File: src/rtl/fetch_pkg.sv
// Shared types and constants for the instruction fetch path.
//   fetch_state_e : sequencer states
//   fetch_entry_t : one buffered fetch result {pc, instr}
//   PcStep        : byte increment between sequential fetches
package fetch_pkg;

    localparam int unsigned FetchBits = 32;

    localparam logic [FetchBits-1:0] PcStep = 32'd4;

    typedef enum logic [1:0] {
        IDLE = 2'd0,
        RUN  = 2'd1,
        HOLD = 2'd2
    } fetch_state_e;

    typedef struct packed {
        logic [FetchBits-1:0] pc;
        logic [FetchBits-1:0] instr;
    } fetch_entry_t;

endpackage

File: src/rtl/fetch_fifo.sv
// Small synchronous FIFO holding fetched instructions until decode takes them.
// The head entry is read straight from storage, so downstream sees registered data.
// Ports:
//   clk_i, rst_i  : clock, synchronous active-high reset (clears storage too)
//   push_i/data_i : write one entry; caller guarantees there is room
//   pop_i         : retire the head entry (ignored when empty)
//   flush_i       : drop all entries; wins over push and pop in the same cycle
//   head_o        : entry at the head
//   count_o       : number of valid entries (0..Depth)
//   full_o/empty_o: occupancy flags
module fetch_fifo #(
    parameter int unsigned Depth   = 2,
    parameter type         entry_t = logic [63:0]
) (
    input  logic                   clk_i,
    input  logic                   rst_i,
    input  logic                   push_i,
    input  entry_t                 data_i,
    input  logic                   pop_i,
    input  logic                   flush_i,
    output entry_t                 head_o,
    output logic [$clog2(Depth):0] count_o,
    output logic                   full_o,
    output logic                   empty_o
);

    localparam int unsigned PtrBits = $clog2(Depth);
    localparam int unsigned CntBits = PtrBits + 1;

    entry_t               r_mem [Depth];
    logic [PtrBits-1:0]   r_wr_ptr;
    logic [PtrBits-1:0]   r_rd_ptr;
    logic [CntBits-1:0]   r_count;
    logic                 w_do_pop;

    assign empty_o  = (r_count == '0);
    assign full_o   = (r_count == CntBits'(Depth));
    assign count_o  = r_count;
    assign head_o   = r_mem[r_rd_ptr];
    assign w_do_pop = pop_i & ~empty_o;

    // Depth is a power of two, so the pointers wrap by plain overflow.
    always_ff @(posedge clk_i) begin
        if (rst_i) begin
            r_wr_ptr <= '0;
            r_rd_ptr <= '0;
            r_count  <= '0;
            for (int i = 0; i < int'(Depth); i++) begin
                r_mem[i] <= '0;
            end
        end else if (flush_i) begin
            r_wr_ptr <= '0;
            r_rd_ptr <= '0;
            r_count  <= '0;
        end else begin
            if (push_i) begin
                r_mem[r_wr_ptr] <= data_i;
                r_wr_ptr        <= r_wr_ptr + PtrBits'(1);
            end
            if (w_do_pop) begin
                r_rd_ptr <= r_rd_ptr + PtrBits'(1);
            end
            r_count <= r_count + CntBits'(push_i) - CntBits'(w_do_pop);
        end
    end

endmodule

File: src/rtl/instr_fetch_ctrl.sv
// Fetch sequencer: owns the fetch PC, issues word-addressed reads to a memory
// with one-cycle registered read latency, buffers {pc, instr} in fetch_fifo and
// hands entries to decode over valid/ready. Redirects flush the buffer and kill
// any response still in flight.
// Ports:
//   clk_i, rst_i         : clock, synchronous active-high reset
//   fetch_en_i           : allow new memory requests
//   redirect_i/_pc_i     : branch/jump target (byte address, low bits ignored)
//   mem_req_o/mem_addr_o : read request and word address
//   mem_rdata_i          : read data, valid the cycle after a request
//   valid_o/ready_i      : handshake to decode
//   instr_o/pc_o         : FIFO head entry
//
// state | meaning
// IDLE  | no requests; waits for fetch_en_i
// RUN   | issues one request per cycle while credit is available
// HOLD  | credit exhausted; returns to RUN once a slot frees
module instr_fetch_ctrl
    import fetch_pkg::*;
#(
    parameter int unsigned         RegBits = FetchBits,
    parameter logic [RegBits-1:0]  ResetPc = '0,
    parameter int unsigned         Depth   = 2
) (
    input  logic               clk_i,
    input  logic               rst_i,
    input  logic               fetch_en_i,
    input  logic               redirect_i,
    input  logic [RegBits-1:0] redirect_pc_i,
    output logic               mem_req_o,
    output logic [RegBits-1:0] mem_addr_o,
    input  logic [RegBits-1:0] mem_rdata_i,
    output logic               valid_o,
    input  logic               ready_i,
    output logic [RegBits-1:0] instr_o,
    output logic [RegBits-1:0] pc_o
);

    localparam int unsigned CntBits = $clog2(Depth) + 1;
    localparam int unsigned CrdBits = CntBits + 1;

    fetch_state_e         r_state;
    fetch_state_e         w_state_nxt;
    logic [RegBits-1:0]   r_pc;
    logic [RegBits-1:0]   r_req_pc;
    logic                 r_inflight;
    logic                 r_req_epoch;
    logic                 r_epoch;

    logic [CntBits-1:0]   w_count;
    logic                 w_full;
    logic                 w_empty;
    fetch_entry_t         w_head;
    fetch_entry_t         w_push_entry;
    logic                 w_valid;
    logic                 w_pop;
    logic                 w_push;
    logic                 w_epoch_nxt;
    logic [CrdBits-1:0]   w_used;
    logic                 w_credit;

    // Redirect owns the cycle: nothing is presented, so nothing is consumed.
    assign w_valid = ~w_empty & ~redirect_i;
    assign w_pop   = w_valid & ready_i;

    // Slots already promised = stored entries + the response on its way back,
    // minus the one decode takes this cycle.
    assign w_used   = CrdBits'(w_count) + CrdBits'(r_inflight) - CrdBits'(w_pop);
    assign w_credit = (w_used < CrdBits'(Depth));

    // A response is kept only if its epoch matches the epoch after this edge,
    // so a redirect in the response cycle kills it.
    assign w_epoch_nxt = r_epoch ^ redirect_i;
    assign w_push      = r_inflight & (r_req_epoch == w_epoch_nxt) & (~w_full | w_pop);

    assign w_push_entry.pc    = r_req_pc;
    assign w_push_entry.instr = mem_rdata_i;

    fetch_fifo #(
        .Depth   (Depth),
        .entry_t (fetch_entry_t)
    ) u_fifo (
        .clk_i   (clk_i),
        .rst_i   (rst_i),
        .push_i  (w_push),
        .data_i  (w_push_entry),
        .pop_i   (w_pop),
        .flush_i (redirect_i),
        .head_o  (w_head),
        .count_o (w_count),
        .full_o  (w_full),
        .empty_o (w_empty)
    );

    always_ff @(posedge clk_i) begin
        if (rst_i) begin
            r_state <= IDLE;
        end else begin
            r_state <= w_state_nxt;
        end
    end

    // A redirect empties the buffer, so an active fetcher goes straight to RUN
    // and requests the target on the next cycle.
    always_comb begin
        w_state_nxt = r_state;
        if (!fetch_en_i) begin
            w_state_nxt = IDLE;
        end else if (r_state == IDLE || redirect_i) begin
            w_state_nxt = RUN;
        end else begin
            case (r_state)
                RUN:     if (!w_credit) w_state_nxt = HOLD;
                HOLD:    if (w_credit)  w_state_nxt = RUN;
                default: w_state_nxt = IDLE;
            endcase
        end
    end

    always_comb begin
        mem_req_o = (r_state == RUN) & fetch_en_i & ~redirect_i & w_credit;
        valid_o   = w_valid;
    end

    assign mem_addr_o = {2'b00, r_pc[RegBits-1:2]};
    assign instr_o    = w_head.instr;
    assign pc_o       = w_head.pc;

    always_ff @(posedge clk_i) begin
        if (rst_i) begin
            r_pc        <= ResetPc;
            r_req_pc    <= '0;
            r_inflight  <= 1'b0;
            r_req_epoch <= 1'b0;
            r_epoch     <= 1'b0;
        end else begin
            r_epoch    <= w_epoch_nxt;
            r_inflight <= mem_req_o;
            if (mem_req_o) begin
                r_req_pc    <= r_pc;
                r_req_epoch <= w_epoch_nxt;
            end
            if (redirect_i) begin
                r_pc <= {redirect_pc_i[RegBits-1:2], 2'b00};
            end else if (mem_req_o) begin
                r_pc <= r_pc + RegBits'(PcStep);
            end
        end
    end

endmodule

File: config.mk
export PLATFORM = ihp-sg13g2
export DESIGN_NAME = instr_fetch_ctrl
export DESIGN_NICKNAME = d
export VERILOG_FILES = /design/src/rtl/fetch_pkg.sv /design/src/rtl/fetch_fifo.sv /design/src/rtl/instr_fetch_ctrl.sv
export SDC_FILE = /design/constraint.sdc
export NUM_CORES = 1
export LEC_CHECK = 0
export BUFFER_PORTS_ARGS = -buffer_cell sg13g2_buf_1
export CAP_MARGIN = 20
export CORE_ASPECT_RATIO = 0.9
export CORE_MARGIN = 20
export CORE_UTILIZATION = 48
export DETAILED_ROUTE_END_ITERATION = 10
export PLACE_DENSITY_LB_ADDON = 0.05
export SKIP_CTS_REPAIR_TIMING = 1
export SYNTH_ARGS = -nofsm -noshare
export SYNTH_HDL_FRONTEND = slang
export SYNTH_HIERARCHICAL = 1
export SYNTH_SLANG_ARGS = --single-unit
File: constraint.sdc
create_clock -name clk_i -period 3.5 [get_ports clk_i]
set_clock_uncertainty 0.1 [all_clocks]
set_input_delay 0.35 -clock clk_i [delete_from_list [all_inputs] [get_ports clk_i]]
set_output_delay 0.35 -clock clk_i [all_outputs]
set_load 0.01 [all_outputs]
==> results of run 1 <==
-- tightest hold or removal path, cell delays in order --
cell	delay (ns)
sg13g2_buf_1	0.05
sg13g2_nand2_1	0.04
sg13g2_o21ai_1	0.04
-- per-layer routing --
metal,routed length [um],vias to the layer above
Metal1,-,4533
Metal2,18370,3659
Metal3,17120,88
Metal4,437,2
Metal5,2,-
-- per-stage QoR --
stage	instance area (um^2)	instances	hold WS [ns]	setup slack [ns]	power, W
4_1_cts	22290	1512	0.01772	1.342	0.005349
3_5_place_dp	20760	1457	0.1901	0.9963	0.003299
3_3_place_gp	20760	1457	0.1858	1.035	0.003298
5_1_grt	22290	1512	0.02250	1.155	0.005466
6_report	22290	1512	0.04734	1.391	0.005319
2_1_floorplan	19590	1249	0.1778	1.797	0.003234
-- sequential cells by signal, indices dropped and copies added (netlist names), named ones only --
| signal | flops |
|---|---|
| r_inflight | 1 |
| r_epoch | 1 |
| r_pc | 30 |
| u_fifo/r_rd_ptr | 1 |
| u_fifo/count_o | 2 |
| u_fifo/r_wr_ptr | 1 |
| r_state | 2 |
| u_fifo/r_mem | 128 |
| r_req_pc | 30 |
| r_req_epoch | 1 |
-- worst min path at each step --
stage | from | to | slack (ns) | cells past startpoint
after floorplan | u_fifo/r_mem[1][0] | u_fifo/r_mem[1][0] | 0.18 | 2
after global placement | u_fifo/r_mem[1][11] | u_fifo/r_mem[1][11] | 0.19 | 2
after detailed placement | u_fifo/r_mem[1][24] | u_fifo/r_mem[1][24] | 0.19 | 2
after CTS | redirect_pc_i[26] | r_pc[26] | 0.02 | 3
after global routing | redirect_pc_i[26] | r_pc[26] | 0.02 | 3
final | redirect_pc_i[26] | r_pc[26] | 0.05 | 3
-- where the power goes --
group / internal [W] / switching, W
logic: 0.0000475 / 0.000106
clock network: 0.00136 / 0.000683
registers: 0.00310 / 0.0000231
total: 0.00451 / 0.000812
-- layout make-up --
type,instances,share of cell area
clock inverter,6,0.001465
timing repair buffer,305,0.09954
clock buffer,49,0.06747
tie,204,0.06641
multi-input combinational,734,0.3260
sequential,198,0.4351
inverter,16,0.004069
-- cells in the final DEF, fill, tap and decap left out --
cell type / Yosys / final
sg13g2_nand3b_1: 3 / 3
sg13g2_o21ai_1: 94 / 94
sg13g2_and2_1: 7 / 7
sg13g2_nor3_1: 12 / 12
sg13g2_inv_1: 14 / 20
sg13g2_tiehi: 2 / 198
sg13g2_or3_1: 1 / 1
sg13g2_nor2b_1: 1 / 1
sg13g2_dfrbpq_1: 198 / 198
sg13g2_nand4_1: 6 / 6
sg13g2_and2_2: 1 / 1
sg13g2_a21oi_1: 191 / 191
sg13g2_nor4_1: 8 / 8
sg13g2_nand2_2: 1 / 1
sg13g2_a22oi_1: 1 / 1
sg13g2_nand2_1: 143 / 143
sg13g2_buf_1: 36 / 302
sg13g2_and4_2: 1 / 1
sg13g2_xnor2_1: 19 / 19
sg13g2_buf_16: 0 / 16
sg13g2_tielo: 1 / 6
sg13g2_xor2_1: 14 / 14
sg13g2_and3_1: 3 / 3
sg13g2_nor2b_2: 1 / 1
sg13g2_or2_1: 1 / 1
sg13g2_nand3_1: 140 / 140
sg13g2_buf_2: 43 / 3
sg13g2_a21o_1: 3 / 3
sg13g2_inv_2: 2 / 2
sg13g2_buf_8: 15 / 33
sg13g2_mux2_1: 65 / 65
sg13g2_and4_1: 4 / 4
sg13g2_nor2_1: 9 / 9
sg13g2_nor4_2: 1 / 1
sg13g2_nand2b_1: 3 / 3
sg13g2_or2_2: 1 / 1
-- cell families (layout without fill, tap and decap cells) --
group	Yosys count	count (layout)	synth area share
flip-flops	198	198	0.5351
XOR/XNOR	33	33	0.02642
AND/OR/NAND/NOR	347	347	0.1640
other	3	204	0.001201
multiplexers	65	65	0.06506
AO/OA/AOI/OAI	289	289	0.1453
buffers and inverters	113	376	0.06286
==> run metrics, run 1 <==
I/O pin total=167; run status=finished, violations left; first-pass GRT wire length=57340 um; total wire length after detailed routing=35920 um; max-fanout violation count=1; unrepaired setup endpoints after global routing=false; via count of the routed design=8282; clock tree sinks=198; Placement Rows=48; ratio of cells with drive above 1 in the final layout=0.03968; top-area cell type share of the netlist area=0.5351; dominant cells by area after synthesis=sg13g2_dfrbpq_1 (54%), sg13g2_a21oi_1 (9.6%), sg13g2_nand3_1 (7.0%); routability congestion estimate from global placement=0.5692; gr busiest metal=Metal2; violation count after the first detailed-routing iteration=299; GR Layer Usage Metal2=0.2071; buffer levels on the longest clock path=3; maximum vdd ir drop=3.872 mV; Slowest Stage Delay on Critical Path=0.30 ns; cell chain of the critical path=xnor2_1 > xor2_1 > nand2_1 > a21oi_1 > nor2b_2 > buf_2 > buf_2 > buf_1 > buf_1 > nand3_1 > a21oi_1; most used standard cell by instance count after synthesis=sg13g2_dfrbpq_1; crit path max-delay cell type=sg13g2_nor2b_2; crit path from=r_epoch; area growth from synthesis to final layout=22.98%; number of cells on the critical path=11; CP arrival=2.25 ns; initial standard-cell utilization of the core=0.4886; transition at the pin with the smallest max-transition slack=0.4016 ns; proportion of synthesized chip area in sequential cells=0.5351; Final HPWL DP=28270 um; end point of the critical path=u_fifo/r_mem[0][23]; H-tree lvl count=5; depth of the most critical reg-to-reg path=11; Setup CP Type=reg2reg; number of max-slew violations in the final report=0; TritonCTS buffer count=49; number of buffer and inverter instances along the worst setup path=4; crit path max fanout=8; GRT Resource Usage Total=0.08752; cell at the root of the clock tree=sg13g2_buf_8; register cell area after layout=9700 um^2; total iterations of the first detailed-routing run=6; type of element capturing the critical path=register; ratio of routed vias to standard cells=5.478; per-instance average area after synthesis=17.30 um^2; register-to-register path setup slack=1.39 ns; largest area contributor in the netlist=sg13g2_dfrbpq_1; final core utilization=0.6009; vertical die dimension=224.4 um; most frequent cells after synthesis=sg13g2_dfrbpq_1 (198), sg13g2_a21oi_1 (191), sg13g2_nand2_1 (143); class of the worst hold path=in2reg; Crit path required time=3.64 ns; clock transition time at the flip-flop clock pins of the worst setup and hold paths=0.03 ns; kind of start point of the critical path=register; number of port buffers=162; area of the multi-input gates=7267 um^2; mean routed wirelength per cell=23.76 um; core region area=37100 um^2; part of the cycle the worst path needs=0.6026; Slew Limit Headroom=0.8398; total setup violations reported at the end of the flow=0; Min Clock Period, post-route=2.109 ns; clock insertion delay at the later pin of the skew report=0.37 ns; post-synthesis register bit count=198; vias in the first global route=8955; highest clock rate=0.4741 GHz; chip width=244.8 um; Post-DRT Antenna Nets=0; maximum number of pins on one net before global-route repair=17; antenna violations before repair=0; most common flop cell mapped by yosys=sg13g2_dfrbpq_1; Netlist cell types=36; Tapcell Cnt=0; number of warnings reported in the yosys synthesis log=4; post-detailed-route DRC marker count=0; violated checks=max-fanout violations; GR Metal3 Demand/Resource=0.1490; number of nets at the end of the flow=1577; post-synth design cell area=18130 um^2; count of inserted antenna diode cells=0; Pleak=1009 nW; Gate Count Post-Synth=1048; die outline area=54930 um^2; global route total overflow=0; source of the worst register-to-register timing path=r_epoch; number of fillers in the final layout=2068; Setup Total Neg Slack=0 ns; R2R Path End=u_fifo/r_mem[0][23]; areal power density over the cells=238.6 nW/um^2; TritonCTS clock tree=done; Top Family by Delay on Critical Path=buffers and inverters; count of max-cap constraint violations=0; Metal4 Track Usage GR=0; Hold Vio Cnt, Final=0
Power figures use the tool's default switching activity.
==> inputs of run 2 (changes only) <==
--- a/config.mk
+++ b/config.mk
@@ -5,6 +5,7 @@
 export SDC_FILE = /design/constraint.sdc
 export NUM_CORES = 1
 export LEC_CHECK = 0
+export ABC_AREA = 1
 export BUFFER_PORTS_ARGS = -buffer_cell sg13g2_buf_1
 export CAP_MARGIN = 20
 export CORE_ASPECT_RATIO = 0.9
==> constraint.sdc (replaced) <==
create_clock -name clk_i -period 2.2 [get_ports clk_i]
set_clock_uncertainty 0.1 [all_clocks]
set_input_delay 0.22 -clock clk_i [delete_from_list [all_inputs] [get_ports clk_i]]
set_output_delay 0.22 -clock clk_i [all_outputs]
set_load 0.01 [all_outputs]
==> run 2 against run 1 <==
Compared with the run above:
- the flow finishes with violations (negative hold slack, max-fanout violations, negative setup slack)
- non-clock buffer count is 54 higher
- via count fell by 2.4%
- synthesized cell count is 3.8% higher
- die area decreased by 5.0%
- combinational power rose by 120%
- worst setup slack got worse by 1.4 ns
- wire length decreased by 6.0%
- total power grew 61%
- critical path depth increased by 4
- first-iteration DRC count down 12%
==> run metrics, run 2 <==
run status=finished, violations left; violated checks=negative hold slack, max-fanout violations, negative setup slack; unrepaired setup endpoints after global routing=true; maximum number of pins on one net before global-route repair=17; count of max-cap constraint violations=0; areal power density over the cells=381.1 nW/um^2; number of fillers in the final layout=1778; highest clock rate=0.4447 GHz; total iterations of the first detailed-routing run=4; buffer levels on the longest clock path=3; area of the multi-input gates=5576 um^2; final worst slack=-0.04885 ns; core region area=34470 um^2; number of port buffers=162; crit path max-delay cell type=sg13g2_nand4_1; cell chain of the critical path=nand3_1 > nor3_2 > nand4_1 > nor3_2 > nand4_1 > nor3_2 > nand4_1 > nor3_2 > nand4_1 > nor3_2 > buf_1 > nand2_1 > nand2_1 > nand3_1 > a21oi_1; source of the worst register-to-register timing path=r_pc[4]; final instance count without filler cells=1637; most used standard cell by instance count after synthesis=sg13g2_o21ai_1; top-area cell type share of the netlist area=0.5691; Slowest Stage Delay on Critical Path=0.20 ns; post-synth design cell area=17040 um^2; ratio of cells with drive above 1 in the final layout=0.05009; Post-DRT Antenna Nets=0; kind of start point of the critical path=register; type of element capturing the critical path=register; mean routed wirelength per cell=20.64 um; first-pass GRT wire length=51870 um; Slew Limit Headroom=0.8419; dominant cell type by count on the critical path=sg13g2_nor3_2; dominant cells by area after synthesis=sg13g2_dfrbpq_1 (57%), sg13g2_o21ai_1 (13%), sg13g2_nand2_1 (10%); routability congestion estimate from global placement=0.5816; Placement Rows=46; Gate Count Post-Synth=1088; die outline area=52210 um^2; instance count after placement with tap cells included=1516; most frequent cells after synthesis=sg13g2_o21ai_1 (252), sg13g2_nand2_1 (236), sg13g2_dfrbpq_1 (198); most common flop cell mapped by yosys=sg13g2_dfrbpq_1; TritonCTS buffer count=49; DP Area=19910 um^2; TritonCTS clock tree=done; Tapcell Cnt=0; post-detailed-route DRC marker count=0; Post-Place Setup Slack=-0.03095 ns; number of warnings reported in the yosys synthesis log=4; summed area of non-filler cells in the final layout=22490 um^2; crit path max fanout=3; violation count after the first detailed-routing iteration=263; clock insertion delay at the later pin of the skew report=0.37 ns; global route total overflow=0; total setup violations reported at the end of the flow=4; vertical die dimension=218.8 um; Hold Vio Cnt, Final=1; vias in the first global route=8284; most frequent standard cell in the layout excluding fill and tap cells=sg13g2_buf_1; count of inserted antenna diode cells=0; chip width=238.6 um; initial standard-cell utilization of the core=0.4945; register bank with the most flops=u_fifo/r_mem; clock transition time at the flip-flop clock pins of the worst setup and hold paths=0.03 ns; Regs by FF count=u_fifo/r_mem x128, r_pc x30, r_req_pc x30; proportion of synthesized chip area in sequential cells=0.5691; via count of the routed design=8083; number of nets at the end of the flow=1701; total wire length after detailed routing=33790 um; part of the cycle the worst path needs=1.022; ratio of routed vias to standard cells=4.938; Setup CP Type=reg2reg; H-tree lvl count=5; Setup Total Neg Slack=-0.1114 ns; clock tree sinks=198; area growth from synthesis to final layout=31.96%; Final HPWL DP=26030 um; cell at the root of the clock tree=sg13g2_buf_8; transition at the pin with the smallest max-transition slack=0.3965 ns; per-instance average area after synthesis=15.67 um^2; GRT Resource Usage Total=0.08407; final core utilization=0.6525; maximum vdd ir drop=22.24 mV; Netlist cell types=26; Pleak=864.5 nW; CP arrival=2.40 ns; Min Clock Period, post-route=2.249 ns; commonest non-fill, non-tap cells in the layout=sg13g2_buf_1 (283), sg13g2_o21ai_1 (252), sg13g2_nand2_1 (235); crit path from=r_pc[4]; I/O pin total=167; number of flip-flops in the largest register=128; startpoint of the tightest hold check path=redirect_pc_i[29]; post-synthesis register bit count=198; register cell area after layout=9705 um^2; antenna violations before repair=0; Crit path required time=2.35 ns; max-fanout violation count=1; number of max-slew violations in the final report=0; largest area contributor in the netlist=sg13g2_dfrbpq_1; worst hold slack=-0.001743 ns; class of the worst hold path=in2reg
[run 2: changes by cell type in the layout (fill, tap and decap cells not counted), moves of 10 or more]
cell,delta
sg13g2_buf_1,-19
sg13g2_o21ai_1,+158
sg13g2_a21oi_1,-152
sg13g2_nand2_1,+92
sg13g2_xnor2_1,-11
sg13g2_nor3_1,-10
sg13g2_mux2_1,-65
sg13g2_dlygate4sd3_1,+60
sg13g2_inv_1,+159
sg13g2_a22oi_1,+28
sg13g2_nand3_1,-114
sg13g2_xor2_1,-13
[run 2: path summary, 6_finish.rpt]
kind / depth (start not counted) / slack (ns) / endpoint
max: 15 / -0.05 / r_pc[28]
min: 3 / -0.002 / r_pc[29]
max reg2reg: 15 / -0.05 / r_pc[28]
min reg2reg: 2 / 0.19 / u_fifo/r_mem[1][32]
[run 2: cell type report]
class | count | share of cell area
sequential | 198 | 0.4315
multi-input combinational | 645 | 0.2479
timing repair buffer | 359 | 0.1434
clock buffer | 50 | 0.06720
tie | 204 | 0.06583
inverter | 175 | 0.04268
clock inverter | 6 | 0.001452
[run 2: metal layers]
metal	wire (um)	GRT usage	vias up
Metal1	-	-	4550
Metal2	17600	0.1960	3464
Metal3	15760	0.1447	67
Metal4	413	0.0008389	2
Metal5	3	0	-
[run 2: worst max-delay path: cells and delay by family, from the launching register on]
family	cells	cell delay, ns
AOI/OAI and AO/OA	1	0.07
buffers and inverters	1	0.13
DFF	1	0.19
and+or+nand+nor	13	1.65
[run 2: logic make-up after synthesis]
group,count (synthesis),share of synthesized area
AO/OA/AOI/OAI,322,0.1751
AND/OR/NAND/NOR,314,0.1437
buffers and inverters,242,0.1032
flip-flops,198,0.5691
XOR/XNOR,9,0.007665
other,3,0.001277
[run 2: stage by stage]
step           hold WS, ns  power (W)
2_1_floorplan       0.1675   0.005187
3_3_place_gp        0.1779   0.005285
3_5_place_dp        0.1813   0.005288
4_1_cts            -0.1059   0.008544
5_1_grt           0.001377   0.008812
6_report         -0.001743   0.008572
[run 2: report_power, final]
group          total (W)  switching [W]  internal, W
clock            0.00326        0.00108      0.00217
sequential       0.00497      0.0000311      0.00494
combinational   0.000343       0.000198     0.000144
total            0.00857        0.00131      0.00726
==> inputs of run 3 (changes only) <==
--- a/config.mk
+++ b/config.mk
@@ -5,7 +5,7 @@
 export SDC_FILE = /design/constraint.sdc
 export NUM_CORES = 1
 export LEC_CHECK = 0
-export ABC_AREA = 1
+export ABC_AREA = 0
 export BUFFER_PORTS_ARGS = -buffer_cell sg13g2_buf_1
 export CAP_MARGIN = 20
 export CORE_ASPECT_RATIO = 0.9
==> run 3 against run 2 <==
Compared with the run above:
- via count increased by 6.3%
- first-iteration DRC count increased by 14%
- cell count decreased by 3.0%
- register-to-register slack improved by 0.36 ns
- critical path type unchanged
- the flow finishes with violations (max-fanout violations)
- sequential power about the same
- combinational power decreased by 7.3%
==> run metrics, run 3 (same netlist as run 1, synthesis figures left out) <==
dominant cell type by count on the critical path=sg13g2_a21oi_1; Pleak=962.7 nW; area growth from synthesis to final layout=29.76%; type of element capturing the critical path=register; switching power=0.001322 W; count of inserted antenna diode cells=0; first-pass GRT wire length=57110 um; number of nets at the end of the flow=1653; clock transition time at the flip-flop clock pins of the worst setup and hold paths=0.03 ns; Regs by FF count=u_fifo/r_mem x128, r_pc x30, r_req_pc x30; number of flip-flops in the largest register=128; total setup violations reported at the end of the flow=0; total wire length after detailed routing=36970 um; total iterations of the first detailed-routing run=4; unrepaired setup endpoints after global routing=false; Tapcell Cnt=0; routability congestion estimate from global placement=0.5735; crit path max fanout=8; clock insertion delay at the later pin of the skew report=0.37 ns; crit path max-delay cell type=sg13g2_a21oi_1; Hold Vio Cnt, Final=0; GRT Resource Usage Total=0.08734; worst hold stages=4; P_int=0.007234 W; run status=finished, violations left; Crit path required time=2.35 ns; ratio of routed vias to standard cells=5.412; crit path from=r_epoch; areal power density over the cells=363.8 nW/um^2; ratio of cells with drive above 1 in the final layout=0.05038; via count of the routed design=8594; Slew Limit Headroom=0.8625; register cell area after layout=9700 um^2; violated checks=max-fanout violations; number of max-slew violations in the final report=0; register bank with the most flops=u_fifo/r_mem; class of the worst hold path=in2reg; Post-DRT Antenna Nets=0; TritonCTS buffer count=49; part of the cycle the worst path needs=0.8584; depth of the most critical reg-to-reg path=10; antenna violations before repair=0; initial standard-cell utilization of the core=0.4886; mean routed wirelength per cell=23.28 um; chip width=244.8 um; TritonCTS clock tree=done; core region area=37100 um^2; Placement Rows=48; count of max-cap constraint violations=0; Final HPWL DP=28350 um; kind of start point of the critical path=register; CP arrival=2.03 ns; source of the worst register-to-register timing path=r_epoch; maximum number of pins on one net before global-route repair=17; most frequent standard cell in the layout excluding fill and tap cells=sg13g2_buf_1; die outline area=54930 um^2; cell chain of the critical path=xnor2_1 > xor2_1 > nand2_1 > a21oi_1 > nor2b_2 > buf_8 > buf_2 > buf_1 > nand3_1 > a21oi_1; end point of the critical path=u_fifo/r_mem[0][23]; Slowest Stage Delay on Critical Path=0.28 ns; combinational group share of total power=0.037; I/O pin total=167; maximum vdd ir drop=10.05 mV; instance count after placement with tap cells included=1470; transition at the pin with the smallest max-transition slack=0.3448 ns; number of fillers in the final layout=1953; area of the multi-input gates=7267 um^2; Min Clock Period, post-route=1.888 ns; vias in the first global route=8919; max-fanout violation count=1; number of port buffers=162; buffer levels on the longest clock path=3; commonest non-fill, non-tap cells in the layout=sg13g2_buf_1 (295), sg13g2_dfrbpq_1 (198), sg13g2_tiehi (198); clock tree sinks=198; Clk pwr share=0.383; H-tree lvl count=5; Setup CP Type=reg2reg; cell at the root of the clock tree=sg13g2_buf_8; highest clock rate=0.5295 GHz; final instance count without filler cells=1588; Routed Metal3 length=17270 um; R2R Path End=u_fifo/r_mem[0][23]; Setup Total Neg Slack=0 ns; switching share of power=0.1545; post-detailed-route DRC marker count=0; portion of total power attributed to sequential cells=0.580; WL Metal2=19100 um; register-to-register path setup slack=0.31 ns; Metal4 Wirelength=580 um; global route total overflow=0; vertical die dimension=224.4 um; violation count after the first detailed-routing iteration=300
[run 3: cell types whose count changed in the layout (fill, tap and decap cells not counted), moves of 11 or more]
cell            previous run  this run
sg13g2_a22oi_1            29         1
sg13g2_nand3_1            26       140
sg13g2_xnor2_1             8        19
sg13g2_o21ai_1           252        94
sg13g2_inv_1             179        20
sg13g2_a21oi_1            39       191
sg13g2_xor2_1              1        14
sg13g2_buf_1             283       295
sg13g2_nand2_1           235       143
sg13g2_mux2_1              0        65
[run 3: cell type report]
type	count	share of cell area
sequential	198	0.4124
multi-input combinational	734	0.3089
timing repair buffer	381	0.1466
clock buffer	49	0.06395
tie	204	0.06294
inverter	16	0.003857
clock inverter	6	0.001388
[run 3: stage by stage]
stage	hold WS [ns]	utilization	setup WS [ns]	total power (W)	instance area [um^2]
3_5_place_dp	0.1855	0.5648	0.1160	0.005252	20960
3_3_place_gp	0.1862	0.5648	0.1818	0.005250	20960
4_1_cts	-0.1089	0.6063	0.3003	0.008526	22490
6_report	0.03336	0.6340	0.3115	0.008556	23520
2_1_floorplan	0.1778	-	0.6273	0.005144	19590
5_1_grt	0.03770	0.6340	0.1895	0.008786	23520
[run 3: power groups by stage]
stage | clock network, W | logic, W | registers [W]
final | 0.00327 | 0.000318 | 0.00496
after global routing | 0.00346 | 0.000358 | 0.00497
after CTS | 0.00332 | 0.000245 | 0.00496
after detailed placement | 0 | 0.000244 | 0.00501
after global placement | 0 | 0.000242 | 0.00501
after floorplan | 0 | 0.000140 | 0.00500
[run 3: worst max-delay path: cells and delay by family (launching register included)]
family,cells,cell delay [ns]
XOR/XNOR,2,0.25
AND/OR/NAND/NOR,3,0.42
AO/OA/AOI/OAI,2,0.37
buffers and inverters,3,0.43
flip-flops,1,0.19
[run 3: how the worst min path moves through the flow]
stage	start	endpoint	slack, ns
floorplan	u_fifo/r_mem[1][0]	u_fifo/r_mem[1][0]	0.18
global placement	u_fifo/r_mem[1][18]	u_fifo/r_mem[1][18]	0.19
detailed placement	u_fifo/r_mem[1][57]	u_fifo/r_mem[1][57]	0.19
CTS	redirect_pc_i[13]	r_pc[13]	-0.11
global route	rst_i	r_pc[31]	0.04
finish	redirect_pc_i[31]	r_pc[31]	0.03
[run 3: routing by layer]
layer / GRT usage / part of all wire
Metal2: 0.2042 / 0.52
Metal3: 0.1498 / 0.47
Metal4: 0.001033 / 0.016
Metal5: 0 / 0.00046
